## config.mk

```make
export PLATFORM = asap7
export DESIGN_NAME = load_store_unit
export DESIGN_NICKNAME = d
export VERILOG_FILES = /design/src/rtl/load_store_unit.sv
export SDC_FILE = /design/constraint.sdc
export NUM_CORES = 1
export LEC_CHECK = 0
export BUFFER_PORTS_ARGS = -buffer_cell BUFx2_ASAP7_75t_R
export CAP_MARGIN = 15
export CORE_AREA = 2 2 17.3 17.5
export CORNER = TC
export DETAILED_ROUTE_END_ITERATION = 16
export DIE_AREA = 0 0 19.3 19.5
export PLACE_DENSITY = 0.69
export SLEW_MARGIN = 20
export SYNTH_ARGS = -nofsm -noshare
export SYNTH_HDL_FRONTEND = slang
export SYNTH_SLANG_ARGS = --single-unit
```

## constraint.sdc

```tcl
# times in ps, capacitances in fF
create_clock -name i_clk -period 650 [get_ports i_clk]
set_input_delay 0 -clock i_clk [delete_from_list [all_inputs] [get_ports i_clk]]
set_output_delay 0 -clock i_clk [all_outputs]
set_load 1 [all_outputs]
```

## src/rtl/load_store_unit.sv

```systemverilog
// Load/store access unit: one req/ack data-memory transaction per instruction.
// It stalls the CPU while the access is in flight and returns the aligned, extended load word.
module load_store_unit #(
   parameter int TIMEOUT = 16,
   parameter int TO_W    = 5
) (
   input  logic        i_clk,
   input  logic        i_reset_n,
   input  logic        i_req,
   input  logic        i_we,
   input  logic [1:0]  i_size,
   input  logic        i_sign_ext,
   input  logic [31:0] i_addr,
   input  logic [31:0] i_wdata,
   output logic        o_stall,
   output logic        o_done,
   output logic        o_err,
   output logic [31:0] o_rdata,
   output logic        o_mem_req,
   output logic        o_mem_we,
   output logic [31:0] o_mem_addr,
   output logic [3:0]  o_mem_be,
   output logic [31:0] o_mem_wdata,
   input  logic        i_mem_ack,
   input  logic [31:0] i_mem_rdata
);

   typedef enum logic [1:0] {S_IDLE, S_ACCESS, S_DONE} state_t;

   state_t          r_state, w_state_next;
   logic [TO_W-1:0] r_cnt;
   logic [TO_W-1:0] w_cnt_inc;
   logic [1:0]      r_size, r_lane;
   logic            r_sign;
   logic            r_done, r_err, r_mem_req, r_mem_we;
   logic [31:0]     r_rdata, r_mem_addr, r_mem_wdata;
   logic [3:0]      r_mem_be;
   logic            w_misaligned, w_ack, w_timeout;
   logic [3:0]      w_be;
   logic [31:0]     w_wdata, w_load;
   logic [7:0]      w_byte;
   logic [15:0]     w_half;

   assign w_cnt_inc = r_cnt + TO_W'(1);
   assign w_ack     = (r_state == S_ACCESS) && i_mem_ack;
   // Ack on the abort cycle wins, so the timeout only counts when ack is absent.
   assign w_timeout = (r_state == S_ACCESS) && !i_mem_ack && (w_cnt_inc == TO_W'(TIMEOUT));

   always_comb begin
      w_misaligned = 1'b0;
      w_be         = 4'b1111;
      w_wdata      = i_wdata;
      case (i_size)
         2'b00: begin
            w_be    = 4'b0001 << i_addr[1:0];
            w_wdata = {4{i_wdata[7:0]}};
         end
         2'b01: begin
            w_misaligned = i_addr[0];
            w_be         = 4'b0011 << {i_addr[1], 1'b0};
            w_wdata      = {2{i_wdata[15:0]}};
         end
         default: w_misaligned = (i_addr[1:0] != 2'b00);
      endcase
   end

   // Lane extraction uses the size/offset captured when the access started.
   always_comb begin
      w_byte = i_mem_rdata[{r_lane, 3'b000} +: 8];
      w_half = r_lane[1] ? i_mem_rdata[31:16] : i_mem_rdata[15:0];
      case (r_size)
         2'b00:   w_load = {{24{r_sign & w_byte[7]}}, w_byte};
         2'b01:   w_load = {{16{r_sign & w_half[15]}}, w_half};
         default: w_load = i_mem_rdata;
      endcase
   end

   always_comb begin
      w_state_next = r_state;
      case (r_state)
         S_IDLE:   if (i_req) w_state_next = w_misaligned ? S_DONE : S_ACCESS;
         S_ACCESS: if (w_ack || w_timeout) w_state_next = S_DONE;
         S_DONE:   w_state_next = S_IDLE;
         default:  w_state_next = S_IDLE;
      endcase
   end

   always_ff @(posedge i_clk or negedge i_reset_n) begin
      if (!i_reset_n) r_state <= S_IDLE;
      else            r_state <= w_state_next;
   end

   always_ff @(posedge i_clk or negedge i_reset_n) begin
      if (!i_reset_n) begin
         r_cnt       <= '0;
         r_size      <= 2'b00;
         r_lane      <= 2'b00;
         r_sign      <= 1'b0;
         r_done      <= 1'b0;
         r_err       <= 1'b0;
         r_rdata     <= '0;
         r_mem_req   <= 1'b0;
         r_mem_we    <= 1'b0;
         r_mem_addr  <= '0;
         r_mem_be    <= 4'b0000;
         r_mem_wdata <= '0;
      end else begin
         r_done <= 1'b0;
         r_err  <= 1'b0;
         case (r_state)
            S_IDLE: begin
               if (i_req && w_misaligned) begin
                  r_done <= 1'b1;
                  r_err  <= 1'b1;
               end else if (i_req) begin
                  r_mem_req   <= 1'b1;
                  r_mem_we    <= i_we;
                  r_mem_addr  <= {i_addr[31:2], 2'b00};
                  r_mem_be    <= w_be;
                  r_mem_wdata <= w_wdata;
                  r_cnt       <= '0;
                  r_size      <= i_size;
                  r_lane      <= i_addr[1:0];
                  r_sign      <= i_sign_ext;
               end
            end
            S_ACCESS: begin
               if (w_ack) begin
                  r_mem_req <= 1'b0;
                  r_done    <= 1'b1;
                  if (!r_mem_we) r_rdata <= w_load;
               end else if (w_timeout) begin
                  r_mem_req <= 1'b0;
                  r_done    <= 1'b1;
                  r_err     <= 1'b1;
                  r_rdata   <= '0;
               end else begin
                  r_cnt <= w_cnt_inc;
               end
            end
            default: ;
         endcase
      end
   end

   assign o_stall     = ((r_state == S_IDLE) && i_req) || (r_state == S_ACCESS);
   assign o_done      = r_done;
   assign o_err       = r_err;
   assign o_rdata     = r_rdata;
   assign o_mem_req   = r_mem_req;
   assign o_mem_we    = r_mem_we;
   assign o_mem_addr  = r_mem_addr;
   assign o_mem_be    = r_mem_be;
   assign o_mem_wdata = r_mem_wdata;

endmodule

```

## Yosys cells after proc, flatten, opt, wreduce, memory -nomap -nowiden

Cells that the tools add are included.

- Flip-flop bits (word level): 114
- Bits of input ports: 104
- Word-level logic and storage cells: 78

- Equal/unequal tests: 11
- Shift operators: 3
- Bitwise operators: 3
- Muxes and demuxes: 28
- Reductions and logical operators: 19
- $add $sub $neg: 1

Operators with widths:

| kind | number |
|---|---|
| $pmux 32 s2 | 2 |
| $mux 32 | 3 |
| $shiftx 32x6->8 | 1 |
| $mux 5 | 4 |
| $mux 16 | 1 |
| $ne 2x2->1 const B | 5 |
| $pmux 5 s2 | 1 |
| $mux 1 | 8 |
| $pmux 1 s2 | 4 |
| $pmux 4 s2 | 1 |
| $eq 2x1->1 const B | 3 |
| $logic_not 2->1 | 3 |
| $mux 2 | 3 |
| $reduce_and 3->1 | 2 |
| $reduce_bool 2->1 | 3 |
| $add 5x1->5 const B | 1 |
| $eq 5x5->1 const B | 1 |
| $logic_and 1x1->1 | 5 |
| $reduce_and 5->1 | 1 |
| $pmux 2 s2 | 1 |
| $reduce_and 4->1 | 1 |
| $shl 1x2->4 const A | 1 |
| $shl 2x2->4 const A | 1 |
| $ne 3x3->1 const B | 1 |
| other kinds (6) | 8 |

## Logic depth before layout (Yosys ltp)

Gate-level depths: netlist of the first run.

- Depth after elaboration: 6
- Gate-level depth with buffers: 6
- Gate-level depth less buffers: 5

## Worst setup path before layout of the first run

OpenSTA, ideal clock, no wires.

- Path kind: flip-flop to flip-flop
- Start point: register r_lane[1]
- End point: register r_rdata[20] (netlist: o_rdata[20])
- Cell stages (with the launch flop): 7
- Path slack: 390.0 ps
- Arrival: 251.3 ps
- Period minus slack after synthesis: 260.0 ps
- Cell sequence: DFFASRHQNx1 AND2x2 AO21x2 AND3x1 BUFx6f OR3x1 AO32x1

- Cells in the longest elaborated chain, start to end: 5
- Elaborated cells on any way between the ends: 7
- Those cells by class: shift (1); mux (4); bitwise (2)

Ends and longest elaborated chain:

| element | line | text |
|---|---|---|
| start: declaration | 33 | `logic [1:0] r_size, r_lane;` |
| start signal: assignment | 123 | `r_lane <= i_addr[1:0];` |
| $shiftx 32x6->8 or $mux 16 (tied branches) | 69, 70 |  |
| $and 1x1->1 (on tied branches) | 72, 73 |  |
| $pmux 32 s2 (*) | 71 | `case (r_size)` |
| $mux 32 (*) | 131 | `if (!r_mem_we) r_rdata <= w_load;` |
| $mux 32 (*) | 128 | `if (w_ack) begin` |
| end signal: assignment | 131 |  |
| end: declaration | 36 | `logic [31:0] r_rdata, r_mem_addr, r_mem_wdata;` |

Mark *: on every way between the ends. The rest lies on a longest branch, timed or not. The select of a mux whose other input is x is not followed.
A chain may end at the register's enable or synchronous reset.

## Worst setup path after layout of the first run

- Start point: register r_state[1]
- End point: register r_mem_wdata[31] (netlist: o_mem_wdata[31])

- Cells in the longest elaborated chain, start to end: 2

Ends and longest elaborated chain:

| element | line | text |
|---|---|---|
| start: declaration | 30 | `state_t r_state, w_state_next;` |
| start signal: assignment | 90 | `else r_state <= w_state_next;` |
| $logic_not 2->1 | 110 | `case (r_state)` |
| $reduce_and 3->1 (no line) | n/a |  |
| end signal: assignment | 120 | `r_mem_wdata <= w_wdata;` |
| end: declaration | 36 |  |

No other way between the ends.

==> impl_metrics.py, run 1 <==
metrics = {
    "detailed_routing": {
        "drc": 0,
        "drtIter0Drc": 265,
        "wirelength_um": 2951,
        "viasPerCell": 6.316,
        "ant_nets": 0,
        "firstDrtPassIters": 4,
        "via_count": 9285,
        "drt-wirelength-per-cell_um": 2.007,
    },
    "pwr": {
        "power_density_nw_per_um2": 9048,
        "ir_drop_mv": 2.593,
        "p_leak_nw": 108.3,
        "p_total_mw": 1.296,
    },
    "sta": {
        "max_freq_mhz": 2537,
        "finalCritPeriodShare": 0.6064,
        "slew_violations": 0,
        "fin_crit_ps": 394.2,
        "fin_skew_ps": 4.351,
        "maxSlewHeadroom": 0.5011,
        "tightest_slew_ps": 159.6,
        "finalHoldViolations": 0,
        "rsz0062_at_grt": "false",
        "tns_ps": 0,
        "setup_viol": 0,
    },
    "floorplanning": {
        "start_util": 0.3966,
        "die-area_um2": 376.4,
        "num_rows": 56,
        "io_pins": 209,
        "core_um2": 230.2,
        "fp.dieW_um": 19.30,
        "fp.dieH_um": 19.50,
    },
    "critical_path": {
        "startpoint_type": "register",
        "r2r_end": "o_mem_wdata[31]",
        "cp-end-kind": "register",
        "required_ps": 713,
        "r2r-start": "r_state[1]",
        "critPathKind": "register to register",
        "reg2reg_depth": 7,
        "arrival_ps": 457,
        "worstPathMaxFanout": 49,
        "rrSetupSlack_ps": 256,
    },
    "global_route": {
        "use_m2": 0.1804,
        "grtUsagem4": 0.05233,
        "grt_start_max_net_pins": 64,
        "grt-ovfl-total": 0,
        "grt_pass1_vias": 7990,
        "use_m3": 0.1716,
        "grt_pass1_wl_um": 4225,
        "busiest_layer": "M2",
        "grtUsageTotal": 0.08768,
    },
    "yosys": {
        "syn_area_per_cell_um2": 0.1335,
        "ys_seq_area_frac": 0.4733,
        "ys.flop_type": "DFFASRHQNx1",
        "synth_seq_cells": 114,
        "netlist_area_um2": 91.32,
        "synth.most_common_cell": "INVx1",
        "syn_inst": 684,
        "synth_warnings": 1,
        "synth_top_area_cell": "DFFASRHQNx1",
        "async_reset_ff_frac": 1.000,
        "synth_commonest_cells": "132 x INVx1, 114 x DFFASRHQNx1, 95 x AO21x1",
        "synth.area.top_cells": "DFFASRHQNx1 47%, AO21x1 9.1%, INVx1 6.3%",
        "synth_top_cell_area_share": 0.4733,
        "synth_cell_types": 31,
    },
    "status": {
        "status": "finished, final reports clean",
    },
    "final_layout": {
        "fin_area_um2": 143.3,
        "final_cells": 1470,
        "final_nets": 1451,
        "diodes": 0,
        "synthToLayoutAreaGrowth_pct": 56.89,
        "drive_above_1_share": 0.5272,
    },
    "clock_tree": {
        "path_clk_slew_ps": 15,
        "max-clock-path-buffers": 2,
        "tritoncts": "done",
        "cts_hold_buf": 225,
        "cts_post_setup_buffers_inserted": 0,
        "clock_sinks": 114,
        "clk_latency_ps": 82,
        "h-tree-depth": 4,
        "root_buffer": "BUFx4",
        "cts-buffers-inserted": 17,
    },
    "worst_hold_path": {
        "hp-class": "primary input to register",
        "hold_depth": 5,
        "hold_path_end": "o_mem_wdata[12]",
        "hp-start": "i_wdata[4]",
    },
    "placed_design": {
        "place_area_um2": 111.6,
        "gp_congestion": 0.5652,
        "dpl.cell_count": 1075,
        "portBuffers": 206,
        "dpl.hpwl_um": 1894,
    },
    "run": {
        "cap_violations": 0,
    },
}
[registers in the layout (all words and copies together) (netlist names), 2 cells and up]
register	flops
r_cnt	5
r_size	2
o_mem_be	4
r_state	2
o_mem_wdata	32
r_lane	2
o_rdata	32
o_mem_addr	30
[metrics by stage]
stage                     utilization  setup WS [ps]  hold slack (ps)
after floorplan                     -          390.0           -21.16
after global placement         0.4833          252.9            35.39
after detailed placement       0.4846          249.3            35.54
after CTS                      0.5779          262.2           -44.01
after global routing           0.6222          244.0          0.07375
final                          0.6222          255.8            1.888
[layout by cell type, fill, tap and decap left out]
cell,instances
OR2x2,8
NAND2x1,26
AO22x1,14
TIELOx1,2
AO21x1,95
AND3x2,1
BUFx10,19
OA211x2,18
BUFx8,3
BUFx3,6
NOR2x1,2
INVx3,3
AO21x2,2
AND3x1,52
INVx4,4
AO221x2,2
OAI22x1,9
OR3x1,31
AND5x1,1
OAI21x1,2
INVx2,2
OA222x2,8
BUFx6f,2
AOI22x1,2
BUFx4,1
OR4x1,1
AO32x1,19
INVx1,132
TIEHIx1,114
AND2x2,37
DFFASRHQNx1,114
OA21x2,28
NAND2x2,1
AOI21x1,26
BUFx2,570
AO22x2,1
[critical path, stage by stage (launching register included)]
cell	delay (ps)
DFFASRHQNx1	85
AND3x1	35
BUFx3	51
AND2x2	72
OA211x2	63
BUFx2	22
AOI21x1	12
BUFx2	23
[worst max path at each step]
stage | startpoint | cells past startpoint | end | slack, ps
finish | r_state[1] | 7 | o_mem_wdata[31] | 256
global route | r_state[1] | 7 | o_mem_wdata[31] | 244
CTS | r_state[1] | 7 | o_mem_wdata[27] | 262
detailed placement | i_size[0] | 7 | o_mem_addr[6] | 249
global placement | i_size[0] | 7 | o_mem_addr[15] | 253
floorplan | r_lane[1] | 6 | o_rdata[20] | 390
[final cells by class]
class                      instances  area [um2]
inverter                         134       5.890
tie                              116       5.074
tap                              112       3.266
sequential                       114       43.22
clock buffer                      23       4.403
clock inverter                     7      0.5686
multi-input combinational        386       38.37
timing repair buffer             578       42.47
fill                            1132       86.98
[cell families (layout without fill, tap and decap cells)]
kind of cell,count (synthesis),after routing,synth area share
AOI/OAI and AO/OA,226,226,0.2657
buffers and inverters,182,742,0.1055
DFF,114,114,0.4733
other,2,116,0.0009580
and+or+nand+nor,160,160,0.1546
[power by group]
group | internal, mW | switching, mW | leakage, nW
Clock | 0.143 | 0.0900 | 7.14
Sequential | 0.341 | 0.0590 | 19.5
Combinational | 0.362 | 0.302 | 81.7
Total | 0.845 | 0.451 | 108
[per-layer routing]
| layer | routed length (um) | vias up |
|---|---|---|
| M7 | 0 | - |
| M6 | 0 | 0 |
| M5 | 108 | 0 |
| M4 | 460 | 106 |
| M3 | 1437 | 757 |
| M2 | 945 | 4910 |
| M1 | - | 3512 |
(Power assumes the default switching activity.)
==> run 2: changes to the inputs <==
- ABC_AREA: default -> 1
- CORE_AREA: 2 2 17.3 17.5 -> 2 2 17.6 17.8
- DIE_AREA: 0 0 19.3 19.5 -> 0 0 19.6 19.8
- PLACE_DENSITY: 0.69 -> 0.71
- clock period: 650 -> 355 ps (I/O delays scaled with it)
==> run 2 against run 1 <==
Against the previous run:
- critical endpoint is now o_rdata[3]
- utilization is 0.084 points lower
- area after synthesis is 4.3% higher
- worst setup slack worse by 210 ps
- die area is 3.1% higher
- global-route usage is 0.066 points lower
- first-iteration DRC count is 14% lower
- clock-buffer cell count is 1 lower
==> impl_metrics.py, run 2 <==
metrics = {
    "yosys": {
        "synth_top_cell_area_share": 0.4536,
        "syn_area_per_cell_um2": 0.1301,
        "syn_inst": 732,
        "synth_cell_types": 25,
        "synth_warnings": 1,
        "synth_seq_cells": 114,
        "ys_seq_area_frac": 0.4536,
        "netlist_area_um2": 95.27,
        "synth_top_area_cell": "DFFASRHQNx1",
        "synth.area.top_cells": "DFFASRHQNx1 45%, OAI21x1 9.8%, AO21x1 7.7%",
        "async_reset_ff_frac": 1.000,
        "ys.flop_type": "DFFASRHQNx1",
        "synth_commonest_cells": "153 x INVx1, 114 x DFFASRHQNx1, 84 x AO21x1",
        "synth.most_common_cell": "INVx1",
    },
    "critical_path": {
        "r2r-start": "r_lane[1]",
        "worstPathMaxFanout": 10,
        "reg2reg_depth": 9,
        "slowest_stage": "DFFASRHQNx1",
        "crit_family": "buffers and inverters",
        "arrival_ps": 370,
        "setup.worst_path.end": "o_rdata[3]",
        "cp_cell_sequence": "BUFx3, NAND2x1, OAI21x1, OAI22x1, BUFx2, OAI21x1, BUFx2, OAI21x1, BUFx2",
        "cp_num_buf_inv": 4,
        "required_ps": 418,
        "critPathKind": "register to register",
        "rrSetupSlack_ps": 48,
        "startpoint": "r_lane[1]",
        "cp-end-kind": "register",
        "path_depth": 9,
        "r2r_end": "o_rdata[3]",
        "cp_slowest_stage_delay_ps": 92,
        "startpoint_type": "register",
    },
    "sta": {
        "tightest_slew_ps": 195.0,
        "fin_skew_ps": 4.462,
        "finalCritPeriodShare": 0.8660,
        "maxSlewHeadroom": 0.3905,
        "slew_violations": 0,
        "whs_ps": 4.221,
        "max_freq_mhz": 3253,
        "setup_viol": 0,
        "rsz0062_at_grt": "false",
        "tns_ps": 0,
        "fin_ws_ps": 47.56,
        "finalHoldViolations": 0,
        "fin_crit_ps": 307.4,
    },
    "detailed_routing": {
        "drt-wirelength-per-cell_um": 2.044,
        "m2_length_um": 964,
        "highest_layer": "M5",
        "drtIter0Drc": 227,
        "m3_length_um": 1555,
        "wirelength_um": 3130,
        "drc": 0,
        "firstDrtPassIters": 4,
        "ant_nets": 0,
        "viasPerCell": 6.061,
        "dr_wl_m4_um": 490,
        "via_count": 9279,
    },
    "clock_tree": {
        "clk_latency_ps": 82,
        "cts_hold_buf": 237,
        "cts_post_setup_buffers_inserted": 0,
        "max-clock-path-buffers": 2,
        "path_clk_slew_ps": 15,
        "clock_sinks": 114,
        "cts-buffers-inserted": 17,
        "root_buffer": "BUFx4",
        "ctsResizeCount": 0,
        "tritoncts": "done",
        "h-tree-depth": 4,
    },
    "final_layout": {
        "layout_common_cells": "565 x BUFx2, 152 x INVx1, 114 x DFFASRHQNx1, 114 x TIEHIx1, 84 x AO21x1",
        "drive_above_1_share": 0.4707,
        "layout_commonest_cell": "BUFx2",
        "fillerInstances": 1156,
        "final_util": 0.6214,
        "diodes": 0,
        "final_nets": 1508,
        "final_cells": 1531,
        "synthToLayoutAreaGrowth_pct": 55.57,
        "fin_area_um2": 148.2,
    },
    "floorplanning": {
        "fp.dieW_um": 19.60,
        "core_um2": 238.5,
        "start_util": 0.3994,
        "die-area_um2": 388.1,
        "num_rows": 57,
        "fp.dieH_um": 19.80,
        "io_pins": 209,
    },
    "global_route": {
        "grt_pass1_vias": 8134,
        "grtUsageTotal": 0.08702,
        "grt-ovfl-total": 0,
        "grt_pass1_wl_um": 4325,
        "grt_start_max_net_pins": 50,
    },
    "worst_hold_path": {
        "hold_depth": 7,
        "hp-start": "i_mem_rdata[29]",
        "hp-class": "primary input to register",
    },
    "placed_design": {
        "place_area_um2": 117.1,
        "gp_congestion": 0.5569,
        "portBuffers": 206,
        "dpl.hpwl_um": 1990,
        "place_ws_ps": 64.31,
        "dpl.cell_count": 1141,
    },
    "pwr": {
        "ir_drop_mv": 5.091,
        "p_leak_nw": 106.8,
        "p_total_mw": 2.400,
        "power_density_nw_per_um2": 16190,
    },
    "status": {
        "status": "finished, final reports clean",
    },
    "run": {
        "cap_violations": 0,
    },
}
[run 2: cell count changes in the layout (fill, tap and decap cells not counted), moves of 10 or more]
cell     change
NOR2x1      +78
OAI21x1     +78
AND3x1      -47
NAND2x1     +22
AND2x2      -20
INVx1       +20
AO32x1      -18
OA211x2     -18
AO22x1      -13
OR3x1       -13
AO21x1      -11
AOI21x1     +10
[run 2: area by class of cell]
class,count,area [um2],share of cell area
Clock buffer,22,4.097,0.02764
Clock inverter,10,0.9040,0.006099
Inverter,160,7.188,0.04850
Multi-Input combinational cell,415,41.64,0.2810
Sequential cell,114,43.22,0.2916
Tap cell,114,3.324,0.02243
Tie cell,116,5.074,0.03424
Timing Repair Buffer,580,42.76,0.2885
[run 2: worst min path at each step]
stage | slack, ps | to
after detailed placement | 17 | o_rdata[5]
final | 4 | o_rdata[13]
after global placement | 17 | o_rdata[5]
after CTS | -41 | o_rdata[8]
after global routing | 0.5 | o_mem_wdata[19]
after floorplan | -21 | o_done
[run 2: metal layers]
metal,global-route usage,vias to the layer above
M1,-,3511
M2,0.1737,4897
M3,0.1731,758
M4,0.05756,113
M5,0.02273,0
M6,0,0
M7,0,-
[run 2: tightest hold or removal path, delay by kind of cell]
family          cells  cell delay, ps
compound gates      4              47
buf+inv             3              52
[run 2: power breakdown]
part           leakage (nW)  switching (mW)  internal (mW)
sequential             18.8           0.117          0.603
combinational          80.8           0.667          0.583
clock                  7.09           0.182          0.249
total                   107           0.966           1.43
[run 2: logic make-up (layout without fill, tap and decap cells)]
kind of cell    after synthesis  after routing  share of synthesized area
simple gates                175            175                     0.1665
compound gates              238            238                     0.2672
flops                       114            114                     0.4536
xor+xnor                      2              2                   0.003367
buf+inv                     201            772                     0.1084
other cells                   2            116                  0.0009183
==> run 3: changes to the inputs <==
- CELL_PAD_IN_SITES_DETAIL_PLACEMENT: default -> 1
- CELL_PAD_IN_SITES_GLOBAL_PLACEMENT: default -> 1
- CORE_AREA: 2 2 17.6 17.8 -> 2 2 21.3 21.5
- DIE_AREA: 0 0 19.6 19.8 -> 0 0 23.3 23.5
- PLACE_DENSITY: 0.71 -> 0.63
==> run 3 against run 2 <==
Against the previous run:
- global-route usage shrank 1.8 points
- final cell count grew 4.0%
- hold slack gained 0.22 ps
- register-to-register slack lost 41 ps
- largest cell class is now non-clock buffers
- via count grew 0.51%
- clock power grew 7.4%
- sequential share of layout area shrank 0.74 points
- sequential power is essentially flat
- critical endpoint is now o_rdata[5]
- total power grew 2.6%
- critical path type unchanged
- non-clock buffer count grew 34
==> impl_metrics.py, run 3 (same netlist as run 2, synthesis figures left out) <==
metrics = {
    "status": {
        "status": "finished, final reports clean",
    },
    "pwr": {
        "p_total_mw": 2.462,
        "p_leak_nw": 110.3,
        "ir_drop_mv": 4.165,
        "power_density_nw_per_um2": 16190,
    },
    "sta": {
        "tns_ps": 0,
        "maxSlewHeadroom": 0.2692,
        "setup_viol": 0,
        "rsz0062_at_grt": "false",
        "fin_crit_ps": 348.4,
        "tightest_slew_ps": 233.9,
        "max_freq_mhz": 2870,
        "fin_skew_ps": 5.567,
        "finalHoldViolations": 0,
        "finalCritPeriodShare": 0.9814,
        "slew_violations": 0,
    },
    "global_route": {
        "grt-ovfl-total": 0,
        "grt_pass1_wl_um": 4755,
        "grt_pass1_vias": 8361,
        "grtUsageTotal": 0.06909,
        "grt_start_max_net_pins": 76,
    },
    "clock_tree": {
        "clock_sinks": 114,
        "cts-buffers-inserted": 17,
        "h-tree-depth": 4,
        "root_buffer": "BUFx4",
        "clk_latency_ps": 84,
        "path_clk_slew_ps": 14,
        "cts_post_setup_buffers_inserted": 0,
        "max-clock-path-buffers": 2,
        "ctsResizeCount": 0,
        "tritoncts": "done",
    },
    "floorplanning": {
        "start_util": 0.2585,
        "fp.dieW_um": 23.30,
        "num_rows": 71,
        "core_um2": 368.5,
        "io_pins": 209,
        "die-area_um2": 547.6,
        "fp.dieH_um": 23.50,
    },
    "final_layout": {
        "final_util": 0.4127,
        "diodes": 0,
        "layout_commonest_cell": "BUFx2",
        "drive_above_1_share": 0.4831,
        "layout_common_cells": "600 x BUFx2, 152 x INVx1, 114 x DFFASRHQNx1, 114 x TIEHIx1, 84 x AO21x1",
        "fillerInstances": 2585,
        "fin_area_um2": 152.1,
        "synthToLayoutAreaGrowth_pct": 59.64,
        "final_nets": 1542,
    },
    "placed_design": {
        "portBuffers": 206,
        "gp_congestion": 0.5554,
        "dpl.hpwl_um": 2230,
        "place_area_um2": 118.0,
    },
    "run": {
        "cap_violations": 0,
    },
    "worst_hold_path": {
        "hold_path_end": "o_rdata[10]",
        "hp-start": "i_mem_rdata[26]",
        "hold_depth": 7,
        "hp-class": "primary input to register",
    },
    "critical_path": {
        "rrSetupSlack_ps": 7,
        "r2r_end": "o_rdata[5]",
        "startpoint_type": "register",
        "critPathKind": "register to register",
        "cp-end-kind": "register",
        "r2r-start": "r_lane[1]",
        "worstPathMaxFanout": 22,
        "reg2reg_depth": 9,
        "arrival_ps": 412,
        "required_ps": 418,
    },
    "detailed_routing": {
        "wirelength_um": 3418,
        "drtIter0Drc": 161,
        "ant_nets": 0,
        "drt-wirelength-per-cell_um": 2.146,
        "firstDrtPassIters": 3,
        "drc": 0,
        "viasPerCell": 5.854,
        "via_count": 9326,
    },
}
[run 3: final cells by class]
cell class | instances | area, um2 | area share
inverters | 160 | 7.188 | 0.04726
tie cells | 116 | 5.074 | 0.03336
well taps | 142 | 4.141 | 0.02723
clock inverters | 5 | 0.3937 | 0.002588
multi-input cells | 415 | 41.64 | 0.2738
flip-flops and latches | 114 | 43.22 | 0.2842
repair buffers | 614 | 45.34 | 0.2981
clock buffers | 27 | 5.088 | 0.03346
[run 3: what timing repair did]
| item | CTS | global route |
|---|---|---|
| hold buffers | 244 | 149 |
| endpoints found under the hold margin | 227 | 83 |
| endpoints found under the setup margin | 0 | 0 |
[run 3: routing by layer]
| metal | part of all wire | global-route usage | wire length, um |
|---|---|---|---|
| M2 | 0.36 | 0.1438 | 1233 |
| M3 | 0.48 | 0.1314 | 1646 |
| M5 | 0.040 | 0.02424 | 138 |
| M4 | 0.12 | 0.04092 | 399 |
| M7 | 0 | 0 | 0 |
| M6 | 0 | 0 | 0 |
[run 3: stage by stage]
step | worst slack (ps) | instances | hold slack (ps)
floorplan | 73.68 | 846 | -21.16
global placement | 49.75 | 1168 | -6.711
detailed placement | 46.79 | 1168 | -6.736
CTS | 24.10 | 1444 | -43.28
global route | 1.109 | 1593 | -1.732
finish | 6.619 | 1593 | 4.437
[run 3: power by group]
group          switching [mW]  internal, mW
clock network           0.167         0.297
logic                   0.675         0.602
registers               0.118         0.603
[run 3: how the worst max path moves through the flow]
stage	from	cells past startpoint	slack, ps	endpoint
3_3_place_gp	r_state[1]	6	50	o_rdata[6]
2_1_floorplan	r_cnt[1]	7	74	o_rdata[11]
3_5_place_dp	r_state[1]	6	47	o_rdata[6]
5_1_grt	r_lane[1]	9	1	o_rdata[5]
6_report	r_lane[1]	9	7	o_rdata[5]
4_1_cts	r_lane[1]	9	24	o_rdata[5]
[run 3: critical path, stage by stage, from the launching register on]
cell	delay, ps
DFFASRHQNx1	89
BUFx3	58
NAND2x1	37
OAI21x1	25
OAI22x1	17
BUFx2	25
OAI21x1	9
BUFx2	23
OAI21x1	9
BUFx2	22
